**src/rtl/dmaw_packer.sv**
```systemverilog
// dmaw_packer: packs a narrow user write stream into AXI_DW-wide beats with
// byte strobes and a last flag for the DMA write partitioner.
// Optional build macro DMAW_PACKER_BSWAP_EN byte-reverses each input word
// before lane placement (big-endian source). Strobes are unaffected.
//
// Stream handshakes (cfg, in, dmaw): a transfer happens on a rising edge where
// valid and ready are both 1. A producer keeps valid and its payload stable
// until that edge, and ready may depend combinationally on the other side.
module dmaw_packer #(
    parameter int AXI_DW = 128,
    parameter int IN_DW  = 32
) (
    input  logic                  usr_clk,
    input  logic                  usr_reset_n,
    input  logic                  cfg_valid,
    output logic                  cfg_ready,
    input  logic [31:0]           cfg_len,
    input  logic [IN_DW-1:0]      in_data,
    input  logic                  in_valid,
    output logic                  in_ready,
    output logic [AXI_DW-1:0]     dmaw_data,
    output logic [AXI_DW/8-1:0]   dmaw_strb,
    output logic                  dmaw_last,
    output logic                  dmaw_valid,
    input  logic                  dmaw_ready,
    output logic [1:0]            dbg_state
);

    localparam int AXI_BYTES  = AXI_DW / 8;
    localparam int AXI_WSTRBW = AXI_BYTES;
    localparam int IN_BYTES   = IN_DW / 8;
    localparam int RATIO      = AXI_DW / IN_DW;
    localparam int IDXW       = (RATIO > 1) ? $clog2(RATIO) : 1;
    localparam logic [IDXW-1:0] IDX_MAX  = IDXW'(RATIO - 1);
    localparam logic [31:0]     IN_BYTES_L = 32'(IN_BYTES);

    typedef enum logic [1:0] {
        ST_IDLE  = 2'd0,
        ST_BUSY  = 2'd1,
        ST_DRAIN = 2'd2
    } state_t;

    state_t                  r_state;
    state_t                  w_state_next;
    logic [31:0]             r_rem;
    logic [IDXW-1:0]         r_idx;
    logic [AXI_DW-1:0]       r_acc_data;
    logic [AXI_WSTRBW-1:0]   r_acc_strb;
    logic [AXI_DW-1:0]       r_out_data;
    logic [AXI_WSTRBW-1:0]   r_out_strb;
    logic                    r_out_last;
    logic                    r_out_valid;

    logic                    w_in_hs;
    logic                    w_cfg_start;
    logic                    w_final;
    logic                    w_launch;
    logic [31:0]             w_take;
    logic [IN_DW-1:0]        w_word;
    logic [IN_BYTES-1:0]     w_slot_strb;
    logic [AXI_DW-1:0]       w_beat_data;
    logic [AXI_WSTRBW-1:0]   w_beat_strb;

    assign dmaw_data  = r_out_data;
    assign dmaw_strb  = r_out_strb;
    assign dmaw_last  = r_out_last;
    assign dmaw_valid = r_out_valid;
    assign dbg_state  = r_state;

    assign w_cfg_start = (r_state == ST_IDLE) && cfg_valid && (cfg_len != 32'd0);
    assign w_in_hs     = in_valid && in_ready;
    // Saturating min keeps rem from wrapping on the short last word.
    assign w_take      = (r_rem < IN_BYTES_L) ? r_rem : IN_BYTES_L;
    assign w_final     = (r_rem <= IN_BYTES_L);
    assign w_launch    = w_in_hs && ((r_idx == IDX_MAX) || w_final);

    // Optional byte reversal of the incoming word.
    always_comb begin
        w_word = in_data;
`ifdef DMAW_PACKER_BSWAP_EN
        for (int b = 0; b < IN_BYTES; b++) begin
            w_word[b*8 +: 8] = in_data[(IN_BYTES-1-b)*8 +: 8];
        end
`else
        w_word = in_data;
`endif
    end

    // Merge the current word and its strobes into the accumulating beat.
    always_comb begin
        w_slot_strb = '0;
        for (int b = 0; b < IN_BYTES; b++) begin
            w_slot_strb[b] = (32'(b) < w_take);
        end
        w_beat_data = r_acc_data;
        w_beat_strb = r_acc_strb;
        w_beat_data[int'(r_idx)*IN_DW +: IN_DW]       = w_word;
        w_beat_strb[int'(r_idx)*IN_BYTES +: IN_BYTES] = w_slot_strb;
    end

    // FSM state register.
    always_ff @(posedge usr_clk) begin
        if (!usr_reset_n) begin
            r_state <= ST_IDLE;
        end else begin
            r_state <= w_state_next;
        end
    end

    // FSM next state and handshake readies.
    always_comb begin
        w_state_next = r_state;
        cfg_ready    = 1'b0;
        in_ready     = 1'b0;
        case (r_state)
            ST_IDLE: begin
                cfg_ready = 1'b1;
                if (w_cfg_start) begin
                    w_state_next = ST_BUSY;
                end
            end
            ST_BUSY: begin
                // One output register: accept a word only if the register
                // is empty or being emptied this cycle.
                in_ready = !r_out_valid || dmaw_ready;
                if (w_launch && w_final) begin
                    w_state_next = ST_DRAIN;
                end
            end
            ST_DRAIN: begin
                if (r_out_valid && dmaw_ready) begin
                    w_state_next = ST_IDLE;
                end
            end
            default: begin
                w_state_next = ST_IDLE;
            end
        endcase
    end

    // Byte counter, lane index and accumulator.
    always_ff @(posedge usr_clk) begin
        if (!usr_reset_n) begin
            r_rem      <= '0;
            r_idx      <= '0;
            r_acc_data <= '0;
            r_acc_strb <= '0;
        end else if (w_cfg_start) begin
            r_rem      <= cfg_len;
            r_idx      <= '0;
            r_acc_data <= '0;
            r_acc_strb <= '0;
        end else if (w_in_hs) begin
            r_rem <= r_rem - w_take;
            if (w_launch) begin
                r_idx      <= '0;
                r_acc_data <= '0;
                r_acc_strb <= '0;
            end else begin
                r_idx      <= r_idx + 1'b1;
                r_acc_data <= w_beat_data;
                r_acc_strb <= w_beat_strb;
            end
        end
    end

    // Output beat register; a load may coincide with the previous handshake.
    always_ff @(posedge usr_clk) begin
        if (!usr_reset_n) begin
            r_out_data  <= '0;
            r_out_strb  <= '0;
            r_out_last  <= 1'b0;
            r_out_valid <= 1'b0;
        end else if (w_launch) begin
            r_out_data  <= w_beat_data;
            r_out_strb  <= w_beat_strb;
            r_out_last  <= w_final;
            r_out_valid <= 1'b1;
        end else if (r_out_valid && dmaw_ready) begin
            r_out_valid <= 1'b0;
            r_out_last  <= 1'b0;
        end
    end

endmodule

```
**config.mk**
```make
export PLATFORM = asap7
export DESIGN_NAME = dmaw_packer
export DESIGN_NICKNAME = d
export VERILOG_FILES = /design/src/rtl/dmaw_packer.sv
export SDC_FILE = /design/constraint.sdc
export NUM_CORES = 1
export LEC_CHECK = 0
export ABC_AREA = 0
export ABC_CLOCK_PERIOD_IN_PS = 1650
export BUFFER_PORTS_ARGS = -buffer_cell BUFx4_ASAP7_75t_R
export CORE_ASPECT_RATIO = 0.9
export CORE_MARGIN = 1.5
export CORE_UTILIZATION = 60
export CORNER = WC
export DETAILED_ROUTE_END_ITERATION = 8
export GPL_TIMING_DRIVEN = 1
export PLACE_DENSITY = 0.84
export SLEW_MARGIN = 20
export SYNTH_ARGS = -nofsm -noshare
export SYNTH_HDL_FRONTEND = slang
export SYNTH_SLANG_ARGS = --single-unit
```
**constraint.sdc**
```tcl
# times in ps, capacitances in fF
create_clock -name usr_clk -period 1650 [get_ports usr_clk]
set_input_delay 0 -clock usr_clk [delete_from_list [all_inputs] [get_ports usr_clk]]
set_output_delay 0 -clock usr_clk [all_outputs]
set_load 1 [all_outputs]
```
==> impl_metrics.env <==
export IMPL_status="complete, no violations"
export IMPL_cts_resized=0
export IMPL_vias_per_cell=8.13
export IMPL_worstPathRequired_ps=1780
export IMPL_die_area_um2=503
export IMPL_setup_tns_ps=0
export IMPL_placement_io_buffers=218
export IMPL_synthCells=1641
export IMPL_numClockSinks=326
export IMPL_grt_pass1_vias=15778
export IMPL_hp_class="in -> reg"
export IMPL_drtIter0Drc=446
export IMPL_layout_commonest_cell="DFFHQNx1"
export IMPL_dpl_instance_area_um2=243
export IMPL_final_util_pct=72.5
export IMPL_finClkSkew_ps=11.9
export IMPL_r2r_cells=7
export IMPL_min_period_over_period_pct=48.4
export IMPL_fin_hold_ws_ps=6.83
export IMPL_grt_ovfl_total=0
export IMPL_detailedPlace_worstSlack_ps=764
export IMPL_hold_depth=5
export IMPL_mostFrequentLayoutCells="DFFHQNx1 (324), BUFx4 (223), BUFx2 (208), INVx1 (195), OA211x2 (149)"
export IMPL_die_h_um=21.4
export IMPL_crit_path_end_kind="register"
export IMPL_fin_area_um2=268
export IMPL_yosysWarnings=1
export IMPL_vdd_ir_drop_max_mv=0.681
export IMPL_ys_ff_latch=326
export IMPL_hold_viol_final=0
export IMPL_setup_viol=0
export IMPL_clk_pin_slew_ps=25
export IMPL_dr_pass1_iters=4
export IMPL_start_util_pct=61.2
export IMPL_power_density_nw_per_um2=1440
export IMPL_drt_m2_wl_um=2030
export IMPL_max_slew_margin_pct=24.2
export IMPL_n_fill_cell=1657
export IMPL_rsz0062_at_grt="no"
export IMPL_h_tree_depth=2
export IMPL_p_total_mw=0.387
export IMPL_drive_above_1_share_pct=45.1
export IMPL_yosysSeqAreaShare_pct=42.0
export IMPL_final_nets=2035
export IMPL_dieWidth_um=23.5
export IMPL_final_max_slew_viol_count=0
export IMPL_syn_area_per_cell_um2=0.138
export IMPL_routed_wirelength_um=5570
export IMPL_max_freq_ghz=1.25
export IMPL_cts_tree="done"
export IMPL_critPathMaxFanout=20
export IMPL_gp_congestion=0.564
export IMPL_synth_nets=1710
export IMPL_drc=0
export IMPL_cp_start_kind="register"
export IMPL_grt_first_pass_wirelength_um=8580
export IMPL_dr_wl_m4_um=711
export IMPL_core_area_um2=370
export IMPL_cts_buffers=39
export IMPL_tightest_slew_ps=242
export IMPL_finalWorstSetupSlack_ps=851
export IMPL_cts_buffer_depth=3
export IMPL_num_antenna_cells=0
export IMPL_antenna_left=0
export IMPL_grt_max_degree=100
export IMPL_placementRows=67
export IMPL_via_count=17307
export IMPL_postCtsSetupRepairBufs=0
export IMPL_p_leak_nw=4080
export IMPL_cp_arrival_ps=929
export IMPL_syn_area_um2=226
export IMPL_dp_hpwl_um=3510
export IMPL_insertion_delay_ps=141
export IMPL_area_growth_pct=18.5
export IMPL_cts_root_buf="BUFx4"
export IMPL_wl_per_cell_um=2.62
export IMPL_route_m3_wl_um=2610
export IMPL_fin_cells=2129
export IMPL_crit_type="reg -> reg"
export IMPL_ys_types=35
export IMPL_min_period_ps=799
export IMPL_place_inst=1866
export IMPL_ioPinCount=219
export IMPL_globalRouteTotalUtil_pct=12.9
export IMPL_maxCapViolCount=0
## cell type report
class / count / area, um2 / share of cell area (%)
flip-flops and latches: 326 / 95.1 / 35.4
inverters: 199 / 8.79 / 3.28
repair buffers: 440 / 41.0 / 15.3
clock buffers: 70 / 9.89 / 3.68
multi-input cells: 960 / 110 / 40.9
well taps: 134 / 3.91 / 1.46
## registers in the layout (all words and copies together) (netlist names)
register / cells
dbg_state: 2
dmaw_data: 128
dmaw_last: 1
dmaw_strb: 16
dmaw_valid: 1
r_acc_data: 128
r_acc_strb: 16
r_idx: 2
r_rem: 32
## path summary, 6_finish.rpt
check | start | endpoint | slack [ps]
setup / recovery | r_rem[20]$_SDFFE_PN0P_ | r_acc_data[20]$_SDFFE_PP0P_ | 851
hold / removal | in_data[1] | r_acc_data[65]$_SDFFE_PP0P_ | 7
setup reg to reg | r_rem[20]$_SDFFE_PN0P_ | r_acc_data[20]$_SDFFE_PP0P_ | 851
hold reg to reg | r_acc_data[117]$_SDFFE_PP0P_ | r_acc_data[117]$_SDFFE_PP0P_ | 79
## timing repair
item / in CTS / in global routing
setup endpoints to repair: 0 / 0
hold buffers: 179 / 0
endpoints found under the hold margin: 274 / 0
## power by group
part           switching [mW]  leakage [nW]  total, mW  internal [mW]
Clock                  0.0644           177      0.149         0.0846
Combinational          0.0238          3080     0.0458         0.0189
Sequential            0.00305           827      0.192          0.188
## cells by family after synthesis
family | Yosys count | synth area share [%]
buffers and inverters | 355 | 9.55
AO/OA/AOI/OAI | 605 | 34.1
XOR/XNOR | 2 | 0.142
flip-flops | 326 | 42.0
AND/OR/NAND/NOR | 353 | 14.2
## layer usage
metal,share of wire [%],track usage [%],up-vias
M6,0,0,0
M5,3.8,3.03,0
M4,13,4.18,233
M7,0,0,-
M3,47,25.1,1417
M1,-,-,6409
M2,36,30.4,9248
## synthesized netlist by cell type
library cell / instances / area, um2
AND2x2: 129 / 11.3
AND3x1: 24 / 2.10
AND4x1: 24 / 2.45
AND5x1: 6 / 0.700
AND5x2: 2 / 0.583
AO211x2: 1 / 0.233
AO21x1: 117 / 10.2
AO221x1: 2 / 0.292
AO22x1: 4 / 0.525
AO32x1: 18 / 2.10
AOI211x1: 132 / 23.1
AOI21x1: 15 / 1.75
AOI22x1: 1 / 0.146
BUFx12f: 1 / 0.262
BUFx2: 111 / 8.09
BUFx3: 30 / 2.62
BUFx4f: 4 / 0.467
BUFx6f: 10 / 1.46
DFFHQNx1: 326 / 95.1
INVx1: 198 / 8.66
INVx2: 1 / 0.0583
NAND2x1: 39 / 3.41
NAND2x2: 1 / 0.146
NAND3x1: 1 / 0.160
NOR2x1: 66 / 5.77
OA211x2: 149 / 17.4
OA21x2: 58 / 5.92
OA31x2: 2 / 0.437
OAI21x1: 9 / 1.05
OAI22x1: 97 / 14.1
OR2x2: 39 / 3.41
OR3x1: 10 / 0.875
OR4x1: 10 / 1.02
OR5x1: 2 / 0.233
XNOR2x2: 2 / 0.321
## worst max-delay path, cell delays in order (launching register included)
cell and delay [ps]:
DFFHQNx1 114, AND4x1 94, AND4x1 127, AND5x2 105
OA21x2 106, BUFx2 140, OAI22x1 43, AND2x2 42
(Power assumes the default switching activity.)
